**config.mk**
```make
export PLATFORM = asap7
export DESIGN_NAME = dmem_store_buffer
export DESIGN_NICKNAME = d
export VERILOG_FILES = /design/src/rtl/dmem_store_buffer.sv
export SDC_FILE = /design/constraint.sdc
export NUM_CORES = 1
export LEC_CHECK = 0
export BUFFER_PORTS_ARGS = -buffer_cell BUFx2_ASAP7_75t_R
export CAP_MARGIN = 10
export CORE_ASPECT_RATIO = 1.1
export CORE_MARGIN = 1.2
export CORE_UTILIZATION = 65
export CORNER = TC
export DETAILED_ROUTE_END_ITERATION = 12
export PLACE_DENSITY = 0.95
export SLEW_MARGIN = 5
export SYNTH_ARGS = -nofsm -noshare
export SYNTH_HDL_FRONTEND = slang
export SYNTH_SLANG_ARGS = --single-unit
export TNS_END_PERCENT = 100
```
**constraint.sdc**
```tcl
# times in ps, capacitances in fF
create_clock -name clk_i -period 1050 [get_ports clk_i]
set_input_delay 210 -clock clk_i [delete_from_list [all_inputs] [get_ports clk_i]]
set_output_delay 210 -clock clk_i [all_outputs]
set_load 5 [all_outputs]
```
**src/rtl/dmem_store_buffer.sv**
```systemverilog
// Posted-write buffer: stores accepted in 1 cycle, drained in order over req/ack; mem_req rises one edge after the first store.
// Backpressure: full_o while DEPTH entries are pending; a store seen while full is dropped and sets sticky overflow_o.
module dmem_store_buffer #(
    parameter int DEPTH  = 4,
    parameter int ADDR_W = 32,
    parameter int DATA_W = 32
) (
    input  logic              clk_i,
    input  logic              rst_ni,
    input  logic              cpu_wren_i,
    input  logic [ADDR_W-1:0] cpu_addr_i,
    input  logic [DATA_W-1:0] cpu_wdata_i,
    output logic              full_o,
    output logic              fwd_hit_o,
    output logic [DATA_W-1:0] fwd_data_o,
    output logic              mem_req_o,
    output logic [ADDR_W-1:0] mem_addr_o,
    output logic [DATA_W-1:0] mem_wdata_o,
    input  logic              mem_ack_i,
    output logic              empty_o,
    output logic              overflow_o
);

    localparam int PTR_W = $clog2(DEPTH);
    localparam logic [PTR_W:0] CNT_FULL = (PTR_W+1)'(DEPTH);
    localparam logic STATE_IDLE = 1'b0;
    localparam logic STATE_REQ  = 1'b1;

    logic [DEPTH-1:0]  valid_q;
    logic [ADDR_W-1:0] addr_q [DEPTH];
    logic [DATA_W-1:0] data_q [DEPTH];
    logic [PTR_W-1:0]  head_q, head_d, tail_q, tail_d;
    logic [PTR_W:0]    count_q, count_d;
    logic              state_q, state_d;
    logic              overflow_q, overflow_d;

    logic [PTR_W-1:0]  youngest;
    logic [PTR_W-1:0]  scan_idx;
    logic              is_full, in_req, pop, push, merge, alloc;

    always_comb begin
        youngest = tail_q - PTR_W'(1);
        is_full  = (count_q == CNT_FULL);
        in_req   = (state_q == STATE_REQ);
        pop      = in_req & mem_ack_i;
        push     = cpu_wren_i & ~is_full;
        // Never merge into the entry memory is currently sampling.
        merge    = push & (count_q != '0) & valid_q[youngest]
                 & (addr_q[youngest] == cpu_addr_i)
                 & ~(in_req & (youngest == head_q));
        alloc    = push & ~merge;
    end

    always_comb begin
        head_d     = pop   ? head_q + PTR_W'(1) : head_q;
        tail_d     = alloc ? tail_q + PTR_W'(1) : tail_q;
        count_d    = count_q + (PTR_W+1)'(alloc) - (PTR_W+1)'(pop);
        overflow_d = overflow_q | (cpu_wren_i & is_full);
        state_d    = state_q;
        case (state_q)
            STATE_IDLE: if (count_q != '0) state_d = STATE_REQ;
            STATE_REQ:  if (pop && count_d == '0) state_d = STATE_IDLE;
            default:    state_d = STATE_IDLE;
        endcase
    end

    always_ff @(posedge clk_i or negedge rst_ni) begin
        if (!rst_ni) begin
            valid_q    <= '0;
            head_q     <= '0;
            tail_q     <= '0;
            count_q    <= '0;
            state_q    <= STATE_IDLE;
            overflow_q <= 1'b0;
            for (int i = 0; i < DEPTH; i++) begin
                addr_q[i] <= '0;
                data_q[i] <= '0;
            end
        end else begin
            head_q     <= head_d;
            tail_q     <= tail_d;
            count_q    <= count_d;
            state_q    <= state_d;
            overflow_q <= overflow_d;
            if (pop)
                valid_q[head_q] <= 1'b0;
            if (merge)
                data_q[youngest] <= cpu_wdata_i;
            if (alloc) begin
                valid_q[tail_q] <= 1'b1;
                addr_q[tail_q]  <= cpu_addr_i;
                data_q[tail_q]  <= cpu_wdata_i;
            end
        end
    end

    // Walk oldest to youngest so the last match seen is the youngest.
    always_comb begin
        fwd_hit_o  = 1'b0;
        fwd_data_o = '0;
        scan_idx   = '0;
        for (int k = 0; k < DEPTH; k++) begin
            scan_idx = head_q + PTR_W'(k);
            if (valid_q[scan_idx] && addr_q[scan_idx] == cpu_addr_i) begin
                fwd_hit_o  = 1'b1;
                fwd_data_o = data_q[scan_idx];
            end
        end
    end

    assign full_o      = is_full;
    assign mem_req_o   = in_req;
    assign mem_addr_o  = in_req ? addr_q[head_q] : '0;
    assign mem_wdata_o = in_req ? data_q[head_q] : '0;
    assign empty_o     = (count_q == '0) & ~in_req;
    assign overflow_o  = overflow_q;

endmodule

```
# Word level (Yosys, flattened, before mapping)
# Index checks and enable logic that the tools add are counted.
[totals]
output_inout_bits = 101
in_bits = 68
reg_bits = 269
[classes]
reduce_logical = 12
mux = 65
n_addsub = 7
bitwise = 24
n_eq_ne = 7
magnitude_cmp = 16
[ops]
columns = ["operator", "n"]
rows = [
  ["32-bit 2-to-1 mux", 26],
  ["32-bit binary-select mux with 2-bit select", 9],
  ["128-bit bitwise mux", 3],
  ["128-bit 2-to-1 mux", 2],
  ["32-bit equality test", 5],
  ["32-bit demux with 2-bit select", 2],
  ["3-bit >= comparator, second input constant", 6],
  ["2-bit by 3-bit less-than comparator with 1-bit output, second input constant", 6],
  ["2-bit inverter with 3-bit output", 6],
  ["1-bit 2-to-1 mux", 13],
  ["1-bit AND", 10],
  ["1-bit binary-select mux with 2-bit select", 5],
  ["1-bit logical AND", 9],
  ["4-bit 2-to-1 mux", 2],
  ["3-bit zero test", 2],
  ["3-bit by 1-bit less-than comparator with 1-bit output, second input constant", 2],
  ["2-bit by 1-bit adder with 2-bit output, second input constant", 2],
  ["2-bit adder, second input constant", 2],
  ["4-bit AND", 1],
  ["1-bit demux with 2-bit select", 2],
  ["2-bit by 1-bit >= comparator with 1-bit output, second input constant", 2],
  ["1-bit inverter", 4],
  ["4-bit inverter", 1],
  ["4-bit bitwise OR", 1],
  ["8 further kinds", 8],
]

# Logic depth before layout (Yosys ltp)
# Gate-level depths: netlist of run 1.
[logic_depth]
depth_word = 16
ltp_mapped = 16
ltp_nobuf = 13

# Worst setup path after synthesis of run 1
# No wires, ideal clock.
[synth_path]
path_type = "input to output"
start = "in cpu_addr_i[21]"
end = "out fwd_data_o[28]"
t_required_ps = 840.0
stages = 11
path_buffers = 2
arrival_time_ps = 575.3
slack_ps = 264.7
cell_sequence = "BUFx2 -> INVx1 -> NOR3x1 -> OR5x1 -> OR4x1 -> OR4x1 -> OR5x1 -> AO21x2 -> BUFx4f -> AOI211x1 -> OA22x2"
[synth_via]
elab_chain_cells = 6
[synth_rtl]
columns = ["element", "line", "rtl"]
rows = [
  ["from (decl)", "11", "input logic [ADDR_W-1:0] cpu_addr_i,"],
  ["32-bit equality test", "104", "if (valid_q[scan_idx] && addr_q[scan_idx] == cpu_addr_i) begin"],
  ["1-bit logical AND", "104", ""],
  ["32-bit 2-to-1 mux (3 in a row)", "104", ""],
  ["32-bit 2-to-1 mux *", "104", ""],
  ["to (decl)", "15", "output logic [DATA_W-1:0] fwd_data_o,"],
]
# Every way passes the cells marked *; elsewhere a longest branch is shown, timed or not.

# Worst setup path in the final report of run 1
[layout_path]
start = "reg head_q[0]"
end = "out fwd_data_o[4]"
[layout_via]
elab_chain_cells = 10
[layout_rtl]
columns = ["element", "line", "rtl"]
rows = [
  ["from (decl)", "32", "logic [PTR_W-1:0] head_q, head_d, tail_q, tail_d;"],
  ["from (signal assigned)", "70", "head_q <= '0;"],
  ["from (signal assigned)", "80", "head_q <= head_d;"],
  ["2-bit by 1-bit adder with 2-bit output / 2-bit inverter with 3-bit output (equally long branches)", "103, 104, 106", ""],
  ["2-bit inverter with 3-bit output (implied by the code) / 32-bit binary-select mux with 2-bit select (equally long branches)", "104, 106", ""],
  ["32-bit binary-select mux with 2-bit select / 32-bit 2-to-1 mux (equally long branches)", "104", ""],
  ["32-bit 2-to-1 mux (implied by the code)", "104", ""],
  ["32-bit 2-to-1 mux (implied by the code) / 32-bit equality test (equally long branches)", "104", ""],
  ["32-bit equality test / 1-bit logical AND (equally long branches)", "104", ""],
  ["1-bit logical AND / 32-bit 2-to-1 mux (equally long branches)", "104", ""],
  ["32-bit 2-to-1 mux (2 in a row)", "104", ""],
  ["32-bit 2-to-1 mux *", "104", ""],
]
# Every way passes the cells marked *; elsewhere a longest branch is shown, timed or not. The select of a mux whose other input is x is not followed.

==> results of run 1 <==
worst max-delay path by stage:
stage / start / to / slack, ps / cells after the start
CTS: head_q[0] / fwd_data_o[27] / 77 / 12
global route: head_q[0] / fwd_data_o[4] / 9 / 12
finish: head_q[0] / fwd_data_o[4] / -1 / 12
floorplan: cpu_addr_i[21] / fwd_data_o[28] / 265 / 11
global placement: cpu_addr_i[31] / fwd_data_o[20] / 128 / 12
detailed placement: cpu_addr_i[31] / fwd_data_o[27] / 119 / 12
metrics by stage:
stage                     cell area (sq um)  power (uW)  worst slack, ps  hold slack, ps
after global placement                  379        3070              128            57.3
after CTS                               385        3350             77.5            58.4
final                                   385        3400            -1.30            59.4
after detailed placement                379        3120              119            57.9
after global routing                    385        3480             9.23            60.0
after floorplan                         377        2820              265            55.1
power by group through the flow:
stage,clock network (uW),registers (uW),logic (uW)
6_report,225,715,2460
5_1_grt,233,725,2530
4_1_cts,225,712,2410
3_5_place_dp,0,718,2400
3_3_place_gp,0,711,2360
2_1_floorplan,0,683,2130
registers in the layout, indices dropped and copies added (netlist names):
signal      flops
overflow_o      1
valid_q         4
head_q          2
tail_q          2
count_q         3
mem_req_o       1
data_q        128
addr_q        128
layer usage:
layer	routed length, um	GRT usage, %
M2	2570	34.8
M3	4700	34.1
M4	1690	5.55
M5	546	5.48
M6	21	0
M7	0	0
final cells by class:
| type | count | area (sq um) | share of cell area, % |
|---|---|---|---|
| clock inverter | 6 | 0.539 | 0.140 |
| sequential | 269 | 102 | 26.5 |
| multi-input combinational | 2330 | 236 | 61.3 |
| timing repair buffer | 202 | 16.1 | 4.18 |
| clock buffer | 22 | 5.61 | 1.46 |
| inverter | 169 | 7.48 | 1.94 |
| tie | 269 | 11.8 | 3.06 |
| tap | 182 | 5.31 | 1.38 |
Yosys cell counts (6+ instances only):
cell type,instances
OA22x2,31
AND3x1,20
OR4x1,23
DFFASRHQNx1,269
NOR2x1,258
BUFx2,228
AOI211x1,39
AND5x1,14
AND4x1,20
NAND3x1,6
AOI21x1,99
XOR2x2,10
OAI22x1,15
AO32x1,15
AO22x1,12
OR5x1,14
AO221x1,14
OA21x2,307
NOR3x1,13
NAND2x1,357
AO211x2,10
OAI21x1,47
OR3x1,67
XNOR2x2,72
AND2x2,315
AO21x1,376
OA211x2,141
OR2x2,19
INVx1,169
AOI22x1,9
BUFx3,32
logic make-up after synthesis:
family | synth area share [%]
buffers and inverters | 7.51
XOR/XNOR | 3.60
AND/OR/NAND/NOR | 27.7
other | 0.0120
AO/OA/AOI/OAI | 33.2
flip-flops | 27.9
adder cells (fa/ha/maj) | 0.0559
worst register-to-register path: stages (launching register included):
cell and delay (ps):
DFFASRHQNx1 146, BUFx10 79, NAND2x1 66, OA211x2 34, OR3x1 25, OA211x2 32
AND5x1 45, AND5x1 64, OR3x1 32, OA21x2 96, BUFx3 83, OA21x2 47
==> results.py, run 1 <==
metrics = {
    "status": {
        "status": "complete, but fails checks",
        "violations": "setup timing",
    },
    "setup_path": {
        "worst-path-max-fanout": 114,
        "slowest_stage": "DFFASRHQNx1",
        "cp_common_cell": "OR4x1",
        "path_buf_inv": 2,
        "cp_top_family": "compound AO/OA/AOI/OAI gates",
        "cpPeakStageDelay_ps": 88,
        "path_cells": "BUFx6f -> NAND2x1 -> OAI21x1 -> AO32x1 -> AO221x1 -> OR4x1 -> OR4x1 -> OR5x1 -> AO21x2 -> AOI211x1 -> OA22x2 -> BUFx2",
        "r2r-start": "tail_q[0]",
        "ff2ff_path_depth": 11,
        "crit_required_ps": 840,
        "r2r_slack_ps": 282,
        "rr_endpoint": "data_q[40]",
        "arrival_ps": 841,
        "worstSetupPathType": "reg -> out",
        "cp-end-kind": "output port",
        "cp-start-kind": "flip-flop",
    },
    "clock_tree": {
        "tritoncts": "built",
        "cts_buffers": 17,
        "htree_levels": 1,
        "cts-root-buf": "BUFx8",
        "clockBufferDepth": 3,
        "cts.sinks": 269,
        "clk_latency_ps": 90,
        "cts_resized": 0,
        "path_clk_slew_ps": 18,
        "post-cts-setup-buffer-count": 0,
        "cts_hold_buffers": 0,
    },
    "sta": {
        "timing.setup.tns_ps": -1.30,
        "setup_viol": 1,
        "fmax_mhz": 951,
        "tightest_slew_ps": 316,
        "min_period_ps": 1051,
        "maxSlewHeadroom_pct": 1.11,
        "hold_viol_final": 0,
        "finalWorstSetupSlack_ps": -1.30,
        "rsz0062_at_grt": "no",
        "report.final.slew_viol_count": 0,
        "fin_worst_skew_ps": 10.9,
        "fin_crit_sh_pct": 100,
    },
    "drt": {
        "drcViolationCount": 0,
        "drt-initial-drc-count": 874,
        "viasPerCell": 8.63,
        "post_drt_wl_per_cell_um": 2.76,
        "vias": 29800,
        "routed_wl_mm": 9.53,
        "firstDrtPassIters": 4,
        "drtAntennaViolNets": 0,
    },
    "floorplan": {
        "fp.dieH_um": 27.3,
        "start_util_pct": 66.0,
        "coreArea_sq_um": 553,
        "die_area_sq_um": 682,
        "rows": 91,
        "die_x_um": 25.0,
        "top_level_ports": 169,
    },
    "logic_synthesis": {
        "syn_area_per_cell_sq_um": 0.120,
        "synth-main-ff-cell": "DFFASRHQNx1",
        "yosysTopAreaCell": "DFFASRHQNx1",
        "syn_inst": 3034,
        "ys_ff_latch": 269,
        "ys_warn_count": 1,
        "synth.distinct_cells": 39,
        "synth_area_leaders": "DFFASRHQNx1, AO21x1, OA21x2",
        "ys_seq_area_share_pct": 27.9,
        "synthesis.area_sq_um": 365,
        "synth-async-reset-ratio_pct": 100,
        "netlist.area_leader.share_pct": 27.9,
    },
    "power": {
        "p_sw_uw": 1610,
        "irDropWorstVdd_mv": 4.16,
        "sw_frac_of_total_pct": 47.3,
        "pwr-share-comb_pct": 72.4,
        "internal-power_uw": 1790,
        "pwr-share-clk_pct": 6.6,
        "power_density_nw_per_um2": 8840,
        "power.share.sequential_pct": 21.0,
        "p_leak_uw": 0.274,
    },
    "cells_and_area": {
        "layout_commonest_cell": "AO21x1",
        "nNetsFinal": 3327,
        "nFillCells": 2555,
        "antenna_cells": 0,
        "utilization_pct": 69.5,
        "area_growth_pct": 5.28,
        "final_cell_mix": "AO21x1, NAND2x1, AND2x2, OA21x2",
        "instances_no_fill": 3449,
        "drive_above_1_share_pct": 35.0,
    },
    "global_routing": {
        "grt_pass1_wl_mm": 14.4,
        "grt_usage_pct": 16.3,
        "grt_start_max_net_pins": 174,
        "overflow": 0,
        "grt_pass1_vias": 26500,
    },
    "place": {
        "dpl.hpwl_mm": 6.91,
        "numPlacedInstances": 3421,
        "place.gp.congestion": 0.741,
        "portBuffers": 168,
    },
    "worst_hold_path": {
        "min-delay-start": "valid_q[0]",
        "hold_depth": 1,
        "hp-class": "reg -> reg",
        "hold_end": "valid_q[0]",
    },
    "job": {
        "maxCapViolations": 0,
    },
}
Note: power is estimated with default switching activity, not from simulation.
==> run 2, diff against run 1 <==
--- a/config.mk
+++ b/config.mk
@@ -9,10 +9,10 @@
 export CAP_MARGIN = 10
 export CORE_ASPECT_RATIO = 1.1
 export CORE_MARGIN = 1.2
-export CORE_UTILIZATION = 65
+export CORE_UTILIZATION = 63
 export CORNER = TC
 export DETAILED_ROUTE_END_ITERATION = 12
-export PLACE_DENSITY = 0.95
+export PLACE_DENSITY = 0.94
 export SLEW_MARGIN = 5
 export SYNTH_ARGS = -nofsm -noshare
 export SYNTH_HDL_FRONTEND = slang
==> constraint.sdc (replaced) <==
# times in ps, capacitances in fF
create_clock -name clk_i -period 1107 [get_ports clk_i]
set_input_delay 221.4 -clock clk_i [delete_from_list [all_inputs] [get_ports clk_i]]
set_output_delay 221.4 -clock clk_i [all_outputs]
set_load 5 [all_outputs]
==> run 2 against run 1 <==
  * The run ends with slew limit, setup timing unresolved
  * Global-route usage fell by 1.1 points
  * Flip-flop and latch count did not move
  * Critical path depth rose by 2
  * Register-to-register slack improved by 8 ps
  * Cell count rose by 0.12%
  * Hold slack got worse by 2.7 ps
  * Clock skew rose by 0.23 ps
  * Clock power fell by 8%
  * First-iteration DRC count rose by 23%
  * Via count fell by 0.27%
  * Largest cell class unchanged
==> results.py, run 2 (same netlist as run 1, synthesis figures left out) <==
metrics = {
    "cells_and_area": {
        "final_cell_mix": "AO21x1, NAND2x1, AND2x2, OA21x2",
        "drive_above_1_share_pct": 35.0,
        "layout_commonest_cell": "AO21x1",
        "area_growth_pct": 5.94,
        "top_regs": "addr_q: 128 flops, data_q: 128 flops, valid_q: 4 flops",
        "nNetsFinal": 3329,
        "antenna_cells": 0,
        "instances_no_fill": 3453,
    },
    "drt": {
        "drcViolationCount": 0,
        "wl_m2_mm": 2.62,
        "firstDrtPassIters": 5,
        "drtAntennaViolNets": 0,
        "viasPerCell": 8.60,
        "wl_m4_mm": 1.69,
        "drt-initial-drc-count": 1074,
        "post_drt_wl_per_cell_um": 2.71,
        "dr_wl_m3_mm": 4.55,
        "vias": 29700,
        "routed_wl_mm": 9.35,
    },
    "setup_path": {
        "slowest_stage": "DFFASRHQNx1",
        "crit_required_ps": 886,
        "rr_endpoint": "data_q[6]",
        "cp-start-kind": "flip-flop",
        "ff2ff_path_depth": 13,
        "r2r_slack_ps": 290,
        "cp-end-kind": "output port",
        "worst-path-max-fanout": 142,
        "cpPeakStageDelay_ps": 82,
        "path_cells": "BUFx24 -> BUFx24 -> BUFx24 -> NAND2x1 -> OAI21x1 -> AO32x1 -> AO221x1 -> OR4x1 -> OR4x1 -> OR5x1 -> AO21x2 -> AOI211x1 -> OA22x2 -> BUFx2",
        "arrival_ps": 955,
        "r2r-start": "head_q[0]",
        "cp_common_cell": "BUFx24",
        "worstSetupPathType": "reg -> out",
    },
    "clock_tree": {
        "post-cts-setup-buffer-count": 0,
        "clockBufferDepth": 3,
        "cts_hold_buffers": 0,
        "cts-root-buf": "BUFx8",
        "cts_buffers": 16,
        "tritoncts": "built",
        "cts_resized": 0,
        "cts.sinks": 269,
        "path_clk_slew_ps": 17,
        "clk_latency_ps": 93,
        "htree_levels": 1,
    },
    "worst_hold_path": {
        "min-delay-start": "valid_q[0]",
        "hp-class": "reg -> reg",
        "hold_depth": 1,
        "hold_end": "valid_q[0]",
    },
    "power": {
        "total_power_uw": 3220,
        "p_leak_uw": 0.278,
        "irDropWorstVdd_mv": 4.23,
        "power_density_nw_per_um2": 8320,
    },
    "sta": {
        "whs_ps": 56.7,
        "fin_crit_sh_pct": 106,
        "min_period_ps": 1176,
        "setup_viol": 32,
        "hold_viol_final": 0,
        "tightest_slew_ps": 387,
        "finalWorstSetupSlack_ps": -69.3,
        "rsz0062_at_grt": "no",
        "maxSlewHeadroom_pct": -20.8,
        "fin_worst_skew_ps": 11.2,
        "fmax_mhz": 850,
        "report.final.slew_viol_count": 79,
    },
    "place": {
        "portBuffers": 168,
        "place.gp.congestion": 0.728,
        "dpl.hpwl_mm": 6.59,
        "numPlacedInstances": 3419,
    },
    "global_routing": {
        "grt_pass1_vias": 25300,
        "grt_start_max_net_pins": 288,
        "grt_pass1_wl_mm": 13.8,
        "grt_usage_pct": 15.2,
        "overflow": 0,
    },
    "floorplan": {
        "die_area_sq_um": 701,
        "start_util_pct": 64.2,
        "fp.dieH_um": 27.7,
        "top_level_ports": 169,
        "coreArea_sq_um": 569,
        "rows": 92,
        "die_x_um": 25.4,
    },
    "job": {
        "maxCapViolations": 0,
    },
    "status": {
        "status": "complete, but fails checks",
        "violations": "slew limit, setup timing",
    },
}
## run 2: worst max-delay path: cells and delay by family, from the launching register on
| kind | cells | cell delay (ps) |
|---|---|---|
| buffers and inverters | 4 | 155 |
| AND/OR/NAND/NOR | 4 | 235 |
| flip-flops | 1 | 82 |
| AO/OA/AOI/OAI | 6 | 235 |
## run 2: through the flow
step | worst slack (ps) | utilization (%) | instance area [sq um] | setup TNS (ps)
CTS | 89.2 | 67.6 | 384 | 0
detailed placement | 146 | 66.5 | 378 | 0
floorplan | 299 | - | 377 | 0
finish | -69.3 | 68.1 | 387 | -1763
global route | 12.5 | 68.1 | 387 | 0
global placement | 154 | 66.5 | 378 | 0
## run 2: report_power, final
part	total, uW	leakage, uW	internal, uW	switching, uW
combinational	2340	0.219	1110	1230
sequential	673	0.0502	497	175
clock	208	0.00883	106	102
## run 2: area by class of cell
class                      instances  area (sq um)
timing repair buffer             204          18.6
clock buffer                      24          5.63
multi-input combinational       2331           236
inverter                         169          7.48
sequential                       269           102
tap                              184          5.37
fill                            2807           182
tie                              269          11.8
clock inverter                     3         0.262
## run 2: how the worst max path moves through the flow
stage,from,to,slack (ps),cells past startpoint
after detailed placement,cpu_addr_i[31],fwd_data_o[24],146,12
final,head_q[0],fwd_data_o[27],-69,14
after CTS,head_q[1],fwd_data_o[22],89,13
after floorplan,cpu_addr_i[21],fwd_data_o[28],299,11
after global placement,cpu_addr_i[31],fwd_data_o[25],154,12
after global routing,head_q[0],fwd_data_o[27],13,14
## run 2: routing by layer
layer,vias to the layer above,share of wire (%),global-route usage (%)
M7,-,0.086,0
M6,2,0.17,0
M5,16,4.9,4.56
M3,2913,49,31.1
M2,15800,28,33.3
M4,363,18,5.52
M1,10600,-,-
==> run 3, diff against run 2 <==
--- a/config.mk
+++ b/config.mk
@@ -12,6 +12,7 @@
 export CORE_UTILIZATION = 63
 export CORNER = TC
 export DETAILED_ROUTE_END_ITERATION = 12
+export GPL_TIMING_DRIVEN = 0
 export PLACE_DENSITY = 0.94
 export SLEW_MARGIN = 5
 export SYNTH_ARGS = -nofsm -noshare
==> run 3 against run 2 <==
  * Combinational power is 8.5% higher
  * Critical path type unchanged
  * Maximum frequency is 25% higher
  * Global-route usage is 5.9 points higher
  * The flow now finishes without violations
  * Total power is 6.6% higher
  * Cell count is 6.3% higher
  * Highest routed layer unchanged
  * Hold slack better by 1.7 ps
  * Clock skew is 2.2 ps higher
==> results.py, run 3 (same netlist as run 1, synthesis figures left out) <==
metrics = {
    "cells_and_area": {
        "seqCellArea_sq_um": 102,
        "utilization_pct": 70.5,
        "nFillCells": 2948,
        "area_growth_pct": 9.77,
        "final_cell_mix": "BUFx2, AO21x1, NAND2x1, AND2x2, OA21x2",
        "layout_commonest_cell": "BUFx2",
        "drive_above_1_share_pct": 39.0,
        "antenna_cells": 0,
        "nNetsFinal": 3547,
        "multi_input_area_sq_um": 236,
        "top_regs": "addr_q: 128 flops, data_q: 128 flops, valid_q: 4 flops",
    },
    "setup_path": {
        "endpoint": "fwd_data_o[6]",
        "cp-start-kind": "flip-flop",
        "ff2ff_path_depth": 14,
        "cpPeakStageDelay_ps": 69,
        "arrival_ps": 720,
        "cp_top_family": "buffers and inverters",
        "crit_required_ps": 886,
        "cp-startpoint": "head_q[1]",
        "slowest_stage": "DFFASRHQNx1",
        "crit_cells": 13,
        "r2r_slack_ps": 451,
        "path_cells": "INVx1 -> BUFx2 -> BUFx2 -> BUFx2 -> BUFx2 -> OA21x2 -> AND4x1 -> AND4x1 -> AO21x2 -> BUFx4f -> AOI211x1 -> OA22x2 -> BUFx2",
        "worst-path-max-fanout": 10,
        "r2r-start": "tail_q[1]",
        "rr_endpoint": "mem_req_o",
        "path_buf_inv": 7,
        "cp_common_cell": "BUFx2",
        "worstSetupPathType": "reg -> out",
        "cp-end-kind": "output port",
    },
    "drt": {
        "drt-initial-drc-count": 1065,
        "firstDrtPassIters": 4,
        "viasPerCell": 9.27,
        "drcViolationCount": 0,
        "vias": 34000,
        "dr_wl_m3_mm": 5.76,
        "drtAntennaViolNets": 0,
        "wl_m2_mm": 2.92,
        "post_drt_wl_per_cell_um": 3.50,
        "wl_m4_mm": 2.62,
        "routed_wl_mm": 12.8,
    },
    "floorplan": {
        "rows": 92,
        "fp.dieH_um": 27.7,
        "die_area_sq_um": 701,
        "top_level_ports": 169,
        "die_x_um": 25.4,
        "start_util_pct": 64.2,
        "coreArea_sq_um": 569,
    },
    "clock_tree": {
        "clockBufferDepth": 3,
        "clk_latency_ps": 95,
        "htree_levels": 1,
        "cts.sinks": 269,
        "cts_hold_buffers": 0,
        "cts-root-buf": "BUFx8",
        "post-cts-setup-buffer-count": 0,
        "path_clk_slew_ps": 22,
        "cts_resized": 0,
        "cts_buffers": 16,
        "tritoncts": "built",
    },
    "sta": {
        "report.final.slew_viol_count": 0,
        "min_period_ps": 941,
        "setup_viol": 0,
        "rsz0062_at_grt": "no",
        "maxSlewHeadroom_pct": 28.9,
        "fin_worst_skew_ps": 13.4,
        "fmax_mhz": 1060,
        "tightest_slew_ps": 228,
        "timing.setup.tns_ps": 0,
        "fin_crit_sh_pct": 85.0,
        "hold_viol_final": 0,
    },
    "power": {
        "irDropWorstVdd_mv": 2.58,
        "power_density_nw_per_um2": 8560,
        "p_leak_uw": 0.293,
    },
    "place": {
        "portBuffers": 155,
        "place.gp.congestion": 0.900,
        "dpl.hpwl_mm": 9.76,
    },
    "job": {
        "maxCapViolations": 0,
    },
    "global_routing": {
        "grt_pass1_vias": 29100,
        "grt_start_max_net_pins": 84,
        "grt_usage_pct": 21.1,
        "overflow": 0,
        "grt_pass1_wl_mm": 17.9,
    },
    "worst_hold_path": {
        "hp-class": "reg -> reg",
        "min-delay-start": "valid_q[0]",
    },
    "status": {
        "status": "complete, no violations",
    },
}
[run 3: power breakdown]
group	switching (uW)	internal, uW
sequential	185	497
combinational	1400	1140
clock	106	104
total	1690	1740
[run 3: final cells by class]
cell class | instances | share of cell area [%]
Clock inverter | 7 | 0.149
Inverter | 169 | 1.84
Tie cell | 269 | 2.93
Sequential cell | 269 | 25.4
Clock buffer | 19 | 1.32
Tap cell | 184 | 1.34
Timing Repair Buffer | 158 | 3.17
Multi-Input combinational cell | 2330 | 58.8
Buffer | 265 | 5.00
[run 3: metrics by stage]
stage	area (sq um)	hold slack [ps]	total power [uW]	cells	setup WS, ps
finish	401	58.4	3430	3670	166
global route	401	60.4	3460	3670	177
CTS	401	57.5	3340	3670	201
detailed placement	395	57.2	3130	3644	219
global placement	394	57.4	3110	3641	221
floorplan	377	55.1	2670	3302	299
[run 3: worst min path at each step]
stage | depth (start not counted) | slack (ps) | end
2_1_floorplan | 1 | 55 | valid_q[0]
3_3_place_gp | 1 | 57 | valid_q[0]
3_5_place_dp | 1 | 57 | valid_q[0]
4_1_cts | 1 | 57 | valid_q[0]
5_1_grt | 1 | 60 | valid_q[0]
6_report | 1 | 58 | valid_q[0]
[run 3: routing by layer]
metal / up-vias / GRT usage (%) / share of wire [%]
M1: 11000 / - / -
M2: 17000 / 40.1 / 23
M3: 4471 / 41.3 / 45
M4: 1241 / 10.2 / 20
M5: 228 / 11.7 / 10
M6: 54 / 0.599 / 1.4
M7: - / 0.908 / 0.58
